`src/rtl/multicycle_control_unit.sv`:
```
// Multicycle MIPS control FSM: sequences fetch/decode/execute/writeback, drives datapath
// strobes and memory handshake, flags illegal instructions and counts retired ones.
// Optional jump support: define MC_CTRL_JUMP_EN.
module multicycle_control_unit #(
  parameter int unsigned ALU_W = 3,
  parameter int unsigned CNT_W = 32
) (
  input  logic             clk,
  input  logic             reset,
  input  logic [5:0]       opcode,
  input  logic [5:0]       funct,
  input  logic             mem_ready,
  output logic             mem_req,
  output logic             iord,
  output logic             memwrite,
  output logic             irwrite,
  output logic             pcwrite,
  output logic             branch,
  output logic             regdst,
  output logic             memtoreg,
  output logic             regwrite,
  output logic             alusrca,
  output logic [1:0]       alusrcb,
  output logic [1:0]       pcsrc,
  output logic [ALU_W-1:0] alucontrol,
  output logic             illegal,
  output logic [CNT_W-1:0] retired
);

  typedef enum logic [3:0] {
    S_FETCH, S_DECODE, S_MEMADR, S_MEMRD, S_MEMWB, S_MEMWR,
    S_RTYPEEX, S_RTYPEWB, S_BEQEX, S_ADDIEX, S_ADDIWB, S_JEX
  } state_t;

  localparam logic [5:0] OP_RTYPE = 6'b000000;
  localparam logic [5:0] OP_LW    = 6'b100011;
  localparam logic [5:0] OP_SW    = 6'b101011;
  localparam logic [5:0] OP_BEQ   = 6'b000100;
  localparam logic [5:0] OP_ADDI  = 6'b001000;
`ifdef MC_CTRL_JUMP_EN
  localparam logic [5:0] OP_J     = 6'b000010;
`endif

  localparam logic [ALU_W-1:0] ALU_AND = ALU_W'(3'b000);
  localparam logic [ALU_W-1:0] ALU_OR  = ALU_W'(3'b001);
  localparam logic [ALU_W-1:0] ALU_ADD = ALU_W'(3'b010);
  localparam logic [ALU_W-1:0] ALU_SUB = ALU_W'(3'b110);
  localparam logic [ALU_W-1:0] ALU_SLT = ALU_W'(3'b111);

  state_t           r_state;
  state_t           w_next;
  logic [CNT_W-1:0] r_retired;
  logic             w_retire;
  logic             w_rt_ok;
  logic [ALU_W-1:0] w_rt_alu;

  // R-type funct decode; also tells DECODE whether the funct is legal
  always_comb begin
    w_rt_ok  = 1'b1;
    w_rt_alu = ALU_AND;
    case (funct)
      6'b100000: w_rt_alu = ALU_ADD;
      6'b100010: w_rt_alu = ALU_SUB;
      6'b100100: w_rt_alu = ALU_AND;
      6'b100101: w_rt_alu = ALU_OR;
      6'b101010: w_rt_alu = ALU_SLT;
      default:   w_rt_ok  = 1'b0;
    endcase
  end

  always_ff @(posedge clk) begin
    if (reset) begin
      r_state   <= S_FETCH;
      r_retired <= '0;
    end else begin
      r_state <= w_next;
      if (w_retire) r_retired <= r_retired + CNT_W'(1);
    end
  end

  // Next state and state-decoded outputs; everything held at 0 while reset is high
  always_comb begin
    w_next     = r_state;
    w_retire   = 1'b0;
    mem_req    = 1'b0;
    iord       = 1'b0;
    memwrite   = 1'b0;
    irwrite    = 1'b0;
    pcwrite    = 1'b0;
    branch     = 1'b0;
    regdst     = 1'b0;
    memtoreg   = 1'b0;
    regwrite   = 1'b0;
    alusrca    = 1'b0;
    alusrcb    = 2'b00;
    pcsrc      = 2'b00;
    alucontrol = '0;
    illegal    = 1'b0;
    retired    = '0;
    if (reset) begin
      w_next = S_FETCH;
    end else begin
      retired = r_retired;
      case (r_state)
        S_FETCH: begin
          mem_req    = 1'b1;
          alusrcb    = 2'b01;
          alucontrol = ALU_ADD;
          if (mem_ready) begin
            irwrite = 1'b1;
            pcwrite = 1'b1;
            w_next  = S_DECODE;
          end
        end
        S_DECODE: begin
          alusrcb    = 2'b11;
          alucontrol = ALU_ADD;
          case (opcode)
            OP_LW, OP_SW: w_next = S_MEMADR;
            OP_RTYPE: begin
              if (w_rt_ok) begin
                w_next = S_RTYPEEX;
              end else begin
                illegal = 1'b1;
                w_next  = S_FETCH;
              end
            end
            OP_BEQ:  w_next = S_BEQEX;
            OP_ADDI: w_next = S_ADDIEX;
`ifdef MC_CTRL_JUMP_EN
            OP_J:    w_next = S_JEX;
`endif
            default: begin
              illegal = 1'b1;
              w_next  = S_FETCH;
            end
          endcase
        end
        S_MEMADR: begin
          alusrca    = 1'b1;
          alusrcb    = 2'b10;
          alucontrol = ALU_ADD;
          w_next     = (opcode == OP_LW) ? S_MEMRD : S_MEMWR;
        end
        S_MEMRD: begin
          mem_req = 1'b1;
          iord    = 1'b1;
          if (mem_ready) w_next = S_MEMWB;
        end
        S_MEMWB: begin
          memtoreg = 1'b1;
          regwrite = 1'b1;
          w_retire = 1'b1;
          w_next   = S_FETCH;
        end
        S_MEMWR: begin
          mem_req  = 1'b1;
          iord     = 1'b1;
          memwrite = 1'b1;
          if (mem_ready) begin
            w_retire = 1'b1;
            w_next   = S_FETCH;
          end
        end
        S_RTYPEEX: begin
          alusrca    = 1'b1;
          alucontrol = w_rt_alu;
          w_next     = S_RTYPEWB;
        end
        S_RTYPEWB: begin
          regdst   = 1'b1;
          regwrite = 1'b1;
          w_retire = 1'b1;
          w_next   = S_FETCH;
        end
        S_BEQEX: begin
          alusrca    = 1'b1;
          alucontrol = ALU_SUB;
          branch     = 1'b1;
          pcsrc      = 2'b01;
          w_retire   = 1'b1;
          w_next     = S_FETCH;
        end
        S_ADDIEX: begin
          alusrca    = 1'b1;
          alusrcb    = 2'b10;
          alucontrol = ALU_ADD;
          w_next     = S_ADDIWB;
        end
        S_ADDIWB: begin
          regwrite = 1'b1;
          w_retire = 1'b1;
          w_next   = S_FETCH;
        end
`ifdef MC_CTRL_JUMP_EN
        S_JEX: begin
          pcwrite  = 1'b1;
          pcsrc    = 2'b10;
          w_retire = 1'b1;
          w_next   = S_FETCH;
        end
`endif
        default: w_next = S_FETCH;
      endcase
    end
  end

endmodule

```
`config.mk`:
```
export PLATFORM = ihp-sg13g2
export DESIGN_NAME = multicycle_control_unit
export DESIGN_NICKNAME = d
export VERILOG_FILES = /design/src/rtl/multicycle_control_unit.sv
export SDC_FILE = /design/constraint.sdc
export NUM_CORES = 1
export LEC_CHECK = 0
export BUFFER_PORTS_ARGS = -buffer_cell sg13g2_buf_4
export CORE_MARGIN = 35
export CORE_UTILIZATION = 45
export CTS_BUF_LIST = sg13g2_buf_4 sg13g2_buf_8 sg13g2_buf_16
export DETAILED_ROUTE_END_ITERATION = 6
export PLACE_DENSITY = 0.65
export SYNTH_ARGS = -nofsm -noshare
export SYNTH_HDL_FRONTEND = slang
export SYNTH_SLANG_ARGS = --single-unit
```
`constraint.sdc`:
```
create_clock -name clk -period 1.37 [get_ports clk]
set_input_delay 0.274 -clock clk [delete_from_list [all_inputs] [get_ports clk]]
set_output_delay 0.274 -clock clk [all_outputs]
set_load 0.01 [all_outputs]
```
======== Yosys cells after proc, flatten, opt, wreduce, memory -nomap -nowiden ========
Index checks and enable logic that the tools add are counted.
storage, ports and cells
  register bits after elaboration ......... 36
  input bits .............................. 15
  output and inout port bits .............. 50
  logic and storage cells ................. 79
operators by class
  add/sub/neg operators ................... 1
  equality and inequality tests ........... 22
  multiplexer cells ....................... 41
  reduce and logical (&&, ||, !) cells .... 13
operators with widths
  kind                   count
  $eq 6x6->1 const B     7
  $add 32x1->32 const B  1
  $mux 32                1
  $pmux 4 s7             1
  $mux 1                 26
  $eq 4x3->1 const B     4
  $pmux 4 s4             1
  $reduce_or 4->1        4
  $eq 4x4->1 const B     3
  $mux 4                 3
  $pmux 3 s4             1
  $mux 3                 3
  $pmux 3 s3             1
  $eq 4x2->1 const B     2
  $eq 6x3->1 const B     1
  $eq 6x4->1 const B     1
  $logic_not 6->1        1
  $ne 2x2->1 const B     3
  $pmux 2 s3             1
  $reduce_or 2->1        3
  $reduce_or 3->1        2
  $reduce_or 5->1        1
  $eq 4x1->1 const B     1
  $logic_not 4->1        1
  other kinds (3)        4

======== Logic depth before layout (Yosys ltp) ========
Gate-level depths: netlist of the first run.
  depth after elaboration ................. 7
  mapped depth ............................ 8
  mapped depth without buffers ............ 5

======== Worst setup path before layout of the first run ========
Ideal clock, no wire load.
  path type ............................... input port to output port
  start point ............................. in reset
  end point ............................... out illegal
  arrival time ............................ 0.989 ns
  data required time ...................... 1.096 ns
  path slack .............................. 0.107 ns
  cell stages on the path ................. 5
  buffers on the path ..................... 1
  path through ............................ buf_1 or2_1 nor3_1 nand2_1 nor3_1
on the way
  word-level cells in the longest chain between the ends .. 1
ends and longest elaborated chain
  item             RTL line  source
  start, declared  9         input logic reset,
  $mux 1           100       if (reset) begin
  end, declared    26        output logic illegal,
Every way passes these cells.

======== Worst setup path in the final report of the first run ========
  start point ............................. reg r_retired[20]
  end point ............................... reg r_retired[31]
on the way
  word-level cells in the longest chain between the ends .. 1
ends and longest elaborated chain
  item                    RTL line  source
  start, declared         52        logic [CNT_W-1:0] r_retired;
  start signal, assigned  77        if (w_retire) r_retired <= r_retired + CNT_W'(1);
  $add 32x1->32           77
Every way passes these cells.
A chain may end at the register's enable or synchronous reset.

==> run metrics, run 1 <==
outcome finished clean; DRC viols 0; CP Capture Point r_retired[31]; Metal4 wire len between 100 and 150 µm; reg-to-reg startpoint r_retired[20]; Die Y 172 µm; Setup crit start r_retired[20]; vias in the first global route around 2800; n_taps 0; io pins between 60 and 70; Reg clk slew, reported paths ~0.040 ns; Std-Cell Core Area 0.00995 mm²; hold buffers post-CTS 0; final std cells w/o fill 476; Metal2 wire length about 6300 µm; Routed Wire Length roughly 11000 µm; initial antenna violation count 0; Synth Cell Area about 0.0047 mm²; drt first pass iters 4; Worst R2R Setup Slack between 0.07 and 0.08 ns; num rows 26; pwr dens a little under 400 mW/mm²; final global-route overflow total 0; flops & latches, synth 36; RSZ-0062 raised after global routing true; Max IR drop VDD 7760 µV; fin crit period ~1.3 ns; FMAX between 0.7 and 0.8 GHz; Port-buffer cells 63; CP Data Required Time around 1.5 ns; Area Overhead vs Synth 33.4%; clock skew around 0.0067 ns; WL/cell around 23 µm; FF-to-FF End r_retired[31]; Hold Path Class reg2reg; largest net degree at the start of global routing 9; Post-DP Area 0.00589 mm²; Final Max Slew Viols 0; slew margin rel. about nine tenths; slowest cell delay on critical path between 0.2 and 0.25 ns; Slew @ Worst Pin roughly 0.29 ns; CTS tree done; CTS Buf Count 9; Clock Latency Late Sink roughly 0.23 ns; Final #Nets about 500; Worst Setup End Kind flop; hold_ws 0.315 ns; synth unique cells 36; final setup TNS 0 ns; YS warnings 1; worst-path cell chain and4_1 -> and4_2 -> and3_2 -> nand4_1 -> mux2_1; via-per-instance ratio 5.71; Inst Count DP 454; Gate Count Post-Synth around 340; Syn Area/Cell around 14 µm²; Synth Flop Type dfrbpq_1; Iteration-0 DRC Markers about 120; clk root buf buf_4; fin util 62.4%; most frequent cells in the layout buf_4 (74), buf_1 (41), tiehi (36); die area between 0.02 and 0.03 mm²; via count around 2700; WL Metal3 4690 µm; Critical-path top delay cell and4_2; first-pass GRT wire length around 17000 µm; Crit Path Class reg2reg; CTS sink cnt 36; Die X about 170 µm; H-tree levels 3; gr usage total under 10%; crit path DAT around 1.4 ns; Worst Reg2Reg Path Length in Cells 5; layout cell share with drive strength beyond 1 a little under a quarter; hold path cells 2; most common cell after layout, fill and taps aside buf_4; MaxCap Viol Count 0; Design Area, Final just over 0.006 mm²; Clock Path Buffers 2; GP Congestion 0.497; Final Cycle Share 94.8%; highest metal used Metal4; ANT cells 0; starting density of the core between 40% and 50%; Max Fanout on Critical Path 5; P_leak about 260 nW; post-synthesis sequential area ratio a little under two fifths; startpoint types flop; # setup viols final 0; DP Wirelength 9010 µm; Final Hold Viols 0; Routed Antenna Nets 0; pins over their fanout limit 0
==> where the power goes <==
| part | switching [mW] | total, mW | internal [mW] |
|---|---|---|---|
| Sequential | 0.0276 | 1.48 | 1.45 |
| Combinational | 0.237 | 0.431 | 0.195 |
| Clock | 0.260 | 0.510 | 0.250 |
| Total | 0.524 | 2.42 | 1.90 |
==> worst min path at each step <==
| stage | endpoint | startpoint |
|---|---|---|
| finish | r_retired[26] | r_retired[26] |
| CTS | r_retired[26] | r_retired[26] |
| global placement | r_retired[26] | r_retired[26] |
| global route | r_state[1] | reset |
| detailed placement | r_retired[26] | r_retired[26] |
| floorplan | r_retired[26] | r_retired[26] |
==> per-layer routing <==
layer / track usage (%) / vias to the layer above
Metal5: 0 / -
Metal3: 8.03 / 30
Metal1: - / 1439
Metal4: 0 / 0
Metal2: 13.1 / 1247
==> through the flow <==
step                setup WS, ns  power, mW
floorplan                  0.107       1.73
global placement          0.0160       1.87
detailed placement        0.0109       1.88
CTS                      0.00925       2.39
global route            -0.00645       2.53
finish                    0.0718       2.42
==> cells in the mapped netlist (2+ instances only) <==
master / n / share of area (%)
o21ai_1: 27 / 5.3
nand2b_1: 3 / 0.58
and4_1: 5 / 1.6
xor2_1: 5 / 1.6
or3_1: 12 / 3.3
and2_1: 10 / 1.9
nand3b_1: 4 / 1.1
mux2_1: 3 / 1.2
buf_1: 14 / 2.2
nor2_2: 2 / 0.47
dfrbpq_1: 36 / 38
a221oi_1: 3 / 0.94
buf_4: 2 / 0.62
a21o_1: 4 / 1.1
nand3_1: 16 / 3.1
nand2_1: 21 / 3.3
nor3_2: 2 / 0.70
nor2b_1: 25 / 4.9
inv_1: 17 / 2.0
xnor2_1: 3 / 0.94
buf_2: 5 / 0.97
a21oi_1: 31 / 6.0
nand4_1: 23 / 5.4
or2_1: 3 / 0.58
buf_8: 4 / 2.0
nor3_1: 11 / 2.1
nor4_1: 5 / 1.2
nor2_1: 34 / 5.3
==> what timing repair did <==
item                       in CTS  in global routing
pin swaps                       0                  7
setup endpoints to repair       8                 23
gates resized for setup         7                 18
setup buffers                   0                  9
==> critical path: cells and delay by family, from the launching register on <==
kind / cells / cell delay, ns
flops: 1 / 0.22
mux: 1 / 0.16
simple gates: 4 / 0.80
==> cell families after synthesis <==
| logic type | Yosys count | synth area share, % |
|---|---|---|
| AOI/OAI and AO/OA | 66 | 13.6 |
| xor gates and xnor gates | 8 | 2.49 |
| buffers and inverters | 44 | 8.26 |
| DFF | 36 | 37.9 |
| muxes | 3 | 1.17 |
| other | 2 | 0.312 |
| and+or+nand+nor | 179 | 36.3 |
==> flip-flops by register name (all words and copies together) (netlist names) <==
signal	count
r_retired	32
r_state	4
==> layout make-up <==
class	instances	area (µm²)
Clock inverter	4	21.8
Fill cell	572	3740
Inverter	18	102
Sequential cell	36	1770
Timing Repair Buffer	116	1350
Clock buffer	9	131
Multi-Input combinational cell	256	2570
Tie cell	37	269
Note: power is estimated with default switching activity, not from simulation.
==> run 2, diff against run 1 <==
--- a/config.mk
+++ b/config.mk
@@ -5,8 +5,8 @@
 export SDC_FILE = /design/constraint.sdc
 export NUM_CORES = 1
 export LEC_CHECK = 0
-export BUFFER_PORTS_ARGS = -buffer_cell sg13g2_buf_4
-export CORE_MARGIN = 35
+export BUFFER_PORTS_ARGS = -buffer_cell sg13g2_buf_2
+export CORE_MARGIN = 24
 export CORE_UTILIZATION = 45
 export CTS_BUF_LIST = sg13g2_buf_4 sg13g2_buf_8 sg13g2_buf_16
 export DETAILED_ROUTE_END_ITERATION = 6
==> run metrics, run 2 (synthesized netlist as in run 1, its figures left out) <==
Final Max Slew Viols 0; WL/cell ~21 µm; max FFs per register 32; hold path cells 2; Crit Path Class in2out; Metal2 wire length roughly 5800 µm; hold_ws 0.309 ns; slowest cell delay on critical path roughly 0.22 ns; MaxCap Viol Count 0; vias in the first global route approximately 2700; CTS tree done; Routed Wire Length between 10000 and 15000 µm; Port-buffer cells 63; starting density of the core a little under half; drt first pass iters 4; CTS Buf Count 9; worst-path cell chain buf_2 -> or4_1 -> or3_1 -> nor4_1 -> buf_2 -> nor3_1 -> buf_2; ANT cells 0; largest net degree at the start of global routing 9; Die Y approximately 150 µm; Hold Path Class reg2reg; startpoint types input port; Reg clk slew, reported paths about 0.04 ns; Max Fanout on Critical Path 2; Std-Cell Core Area between 0.009 and 0.01 mm²; Critical-path top delay cell or4_1; Iteration-0 DRC Markers 150; WL Metal3 approximately 4300 µm; Buf/Inv on CP 3; final global-route overflow total 0; Slew @ Worst Pin ~0.24 ns; most flop-heavy register r_retired; Clock Latency Late Sink approximately 0.23 ns; pwr dens between 400 and 500 mW/mm²; fin util between 50 and 60%; via count ~2700; fin crit period 1.31 ns; outcome finished clean; Metal4 wire len around 210 µm; GP Congestion approximately 0.48; clock skew between 0.005 and 0.006 ns; Routed Antenna Nets 0; CP Data Required Time 1.10 ns; n_taps 0; Max IR drop VDD around 6900 µV; Final Hold Viols 0; largest registers r_retired x32, r_state x4; cell mode on critical path buf_2; gr usage total under 10%; Worst Setup End Kind output pin; crit path DAT around 1.0 ns; pins over their fanout limit 0; Final #Nets 498; num rows 26; most frequent cells in the layout buf_2 (73), buf_1 (45), tiehi (36); layout cell share with drive strength beyond 1 a little under a quarter; Crit path depth 7; CP top delay family simple AND/OR/NAND/NOR gates; Die X 150 µm; DRC viols 0; clk root buf buf_4; CTS sink cnt 36; die area between 0.02 and 0.025 mm²; DP Wirelength between 8000 and 9000 µm; H-tree levels 3; slew margin rel. roughly nine tenths; first-pass GRT wire length between 15000 and 20000 µm; Area Overhead vs Synth 27.9%; Final Cycle Share between 90% and 100%; # setup viols final 0; most common cell after layout, fill and taps aside buf_2; via-per-instance ratio approximately 5.6; io pins 65; Worst Reg2Reg Path Length in Cells 6; P_leak around 270 nW; initial antenna violation count 0; setup ws final roughly 0.059 ns; Clock Path Buffers 2; FMAX 0.763 GHz; Setup WS pre-CTS 0.0121 ns
run 2: timing repair:
| action | in CTS | in global routing |
|---|---|---|
| gates resized for setup | 6 | 21 |
| pin swaps | 0 | 7 |
| setup buffers | 0 | 10 |
| endpoints found under the hold margin | 0 | 0 |
| endpoints found under the setup margin | 6 | 33 |
| hold buffers | 0 | 0 |
run 2: worst min-delay path: stages, from the launching register on:
cell	delay, ns
dfrbpq_1	0.18
o21ai_1	0.04
a21oi_1	0.05
run 2: worst paths after layout:
path / from / slack, ns / endpoint
min reg2reg: r_retired[26] / 0.31 / r_retired[26]
min: r_retired[26] / 0.31 / r_retired[26]
max reg2reg: r_retired[22] / 0.09 / r_retired[30]
max: opcode[1] / 0.06 / illegal
run 2: final cells by class:
cell class	instances	area, µm²
timing repair buffer	125	1120
sequential	36	1770
fill	572	4000
clock buffer	9	131
tie	37	269
inverter	18	102
multi-input combinational	256	2540
clock inverter	4	21.8
run 2: power by group:
group,internal [mW],switching [mW]
Combinational,0.178,0.228
Sequential,1.45,0.0250
Clock,0.249,0.255
Total,1.88,0.508
run 2: through the flow:
step | total power, mW | cell area (µm²) | cells | TNS (ns)
after floorplan | 1.73 | 4910 | 373 | 0
after global placement | 1.83 | 5600 | 461 | 0
after detailed placement | 1.84 | 5610 | 462 | 0
after CTS | 2.34 | 5770 | 475 | 0
after global routing | 2.49 | 5950 | 485 | -0.0250
final | 2.39 | 5950 | 485 | 0
run 2: per-layer routing:
layer   global-route usage (%)  vias to the layer above  part of all wire, %
Metal1                       -                     1460                    -
Metal5                       0                        -                    0
Metal4                       0                        0                  2.1
Metal2                    16.8                     1175                   56
Metal3                    9.50                       61                   42
==> run 3, diff against run 2 <==
--- a/config.mk
+++ b/config.mk
@@ -6,11 +6,13 @@
 export NUM_CORES = 1
 export LEC_CHECK = 0
 export BUFFER_PORTS_ARGS = -buffer_cell sg13g2_buf_2
+export CELL_PAD_IN_SITES_DETAIL_PLACEMENT = 1
+export CELL_PAD_IN_SITES_GLOBAL_PLACEMENT = 1
 export CORE_MARGIN = 24
-export CORE_UTILIZATION = 45
+export CORE_UTILIZATION = 35
 export CTS_BUF_LIST = sg13g2_buf_4 sg13g2_buf_8 sg13g2_buf_16
 export DETAILED_ROUTE_END_ITERATION = 6
-export PLACE_DENSITY = 0.65
+export PLACE_DENSITY = 0.66
 export SYNTH_ARGS = -nofsm -noshare
 export SYNTH_HDL_FRONTEND = slang
 export SYNTH_SLANG_ARGS = --single-unit
==> constraint.sdc (replaced) <==
create_clock -name clk -period 1.37 [get_ports clk]
set_input_delay 0.137 -clock clk [delete_from_list [all_inputs] [get_ports clk]]
set_output_delay 0.137 -clock clk [all_outputs]
set_load 0.01 [all_outputs]
==> run metrics, run 3 (synthesized netlist as in run 1, its figures left out) <==
layout cell share with drive strength beyond 1 a little over a fifth; Int Power 1.85 mW; first-pass GRT wire length 17900 µm; Slew @ Worst Pin 0.310 ns; Routed Wire Length between 10000 and 15000 µm; Iteration-0 DRC Markers 107; outcome finished clean; CTS tree done; Std-Cell Core Area approximately 0.013 mm²; setup ws final about 0.089 ns; # setup viols final 0; startpoint types flop; FMAX a little under 0.8 GHz; num rows 29; most common cell after layout, fill and taps aside buf_2; hold path cells 4; clk root buf buf_4; vias in the first global route 2856; fin crit period between 1 and 1.5 ns; Die Y approximately 160 µm; Die X roughly 160 µm; clock skew between 0.004 and 0.005 ns; most flop-heavy register r_retired; gr usage total 5.84%; hold_ws about 0.24 ns; Hold Path Class in2reg; Reg clk slew, reported paths approximately 0.040 ns; Worst R2R Setup Slack ~0.089 ns; crit path DAT approximately 1.4 ns; reg-to-reg startpoint r_retired[21]; n_taps 0; Setup WS pre-CTS -0.00147 ns; DRC viols 0; Max Fanout on Critical Path 6; Area Overhead vs Synth 24.4%; drt first pass iters 4; initial antenna violation count 0; H-tree levels 3; CP Data Required Time approximately 1.5 ns; Clock Path Buffers 2; Worst Reg2Reg Path Length in Cells 5; Crit Path Class reg2reg; P_sw just over 500 µW; Final #Nets roughly 490; max FFs per register 32; io pins between 60 and 70; FF-to-FF End r_retired[31]; slew margin rel. 87.6%; pins over their fanout limit 0; Final Cycle Share 93.5%; WL/cell between 20 and 25 µm; Inst Count DP 448; final global-route overflow total 0; MaxCap Viol Count 0; fillers 969; clock group share of total power about a fifth; final std cells w/o fill around 470; Clock Latency Late Sink 0.23 ns; Sw Ratio between 20 and 25%; startpoint of the worst hold path opcode[2]; die area between 0.02 and 0.03 mm²; GP Congestion approximately 0.5; P_leak ~400 nW; Port-buffer cells 63; pwr dens just over 400 mW/mm²; hold worst-path end r_state[0]; via-per-instance ratio 5.63; most frequent cells in the layout buf_2 (70), buf_1 (38), tiehi (36); ANT cells 0; Final Hold Viols 0; largest registers r_retired x32, r_state x4; Flop pwr share a little over three fifths; largest net degree at the start of global routing 9; Worst Setup End Kind flop; CTS Buf Count 9; CTS sink cnt 36; Routed Antenna Nets 0; Max IR drop VDD roughly 3700 µV; Final Max Slew Viols 0; starting density of the core between 30 and 40%; via count 2664; DP Wirelength just over 9000 µm; Combinational Power Share around 16%
-- run 3: changes by cell type in the layout (fill, tap and decap cells not counted), sizes merged --
| cell | previous run | this run |
|---|---|---|
| buf | 134 | 122 |
-- run 3: worst max-delay path: stages, from the launching register on --
cell	delay, ns
dfrbpq_1	0.22
and4_1	0.19
and4_1	0.25
and3_2	0.21
nand4_1	0.14
mux2_1	0.16
-- run 3: worst max path at each step --
stage / start / end / slack, ns / depth (start not counted)
3_3_place_gp: r_retired[6] / r_retired[24] / 0.04 / 7
5_1_grt: r_state[1] / r_retired[9] / -0.01 / 8
2_1_floorplan: r_retired[19] / r_retired[31] / 0.18 / 6
4_1_cts: r_retired[6] / r_retired[24] / 0.01 / 7
3_5_place_dp: r_state[0] / r_retired[7] / -0.001 / 6
6_report: r_retired[21] / r_retired[31] / 0.09 / 5
-- run 3: area by class of cell --
type / count / area [µm²] / share of cell area (%)
flip-flops and latches: 36 / 1770 / 30.6
inverters: 18 / 99.8 / 1.72
repair buffers: 113 / 983 / 17.0
clock buffers: 9 / 131 / 2.25
clock inverters: 4 / 21.8 / 0.376
multi-input cells: 256 / 2520 / 43.5
tie cells: 37 / 269 / 4.64
-- run 3: power groups by stage --
| stage | clock network [mW] | logic, mW | registers [mW] |
|---|---|---|---|
| after floorplan | 0 | 0.252 | 1.47 |
| after global routing | 0.578 | 0.427 | 1.47 |
| after global placement | 0 | 0.347 | 1.48 |
| after detailed placement | 0 | 0.352 | 1.48 |
| after CTS | 0.529 | 0.356 | 1.47 |
| final | 0.503 | 0.381 | 1.47 |
-- run 3: routing by layer --
layer	share of wire, %	track usage [%]	up-vias	wire length [µm]
Metal3	42	8.98	14	4800
Metal1	-	-	1434	-
Metal5	0	0	-	0
Metal4	0.41	0	0	47
Metal2	58	15.0	1216	6580
-- run 3: what timing repair did --
item | in CTS | in global routing
endpoints found under the setup margin | 3 | 31
setup buffers | 2 | 10
hold buffers | 0 | 0
pin swaps | 0 | 6
cloned | 0 | 0
resized for setup | 1 | 18
endpoints found under the hold margin | 0 | 0
-- run 3: metrics by stage --
stage / TNS (ns) / power, mW / utilization [%] / instance area, µm²
finish: 0 / 2.35 / 45.9 / 5790
global route: -0.0115 / 2.48 / 45.9 / 5790
CTS: 0 / 2.35 / 44.8 / 5660
detailed placement: -0.00147 / 1.84 / 43.4 / 5480
global placement: 0 / 1.83 / 43.4 / 5480
floorplan: 0 / 1.73 / - / 4910
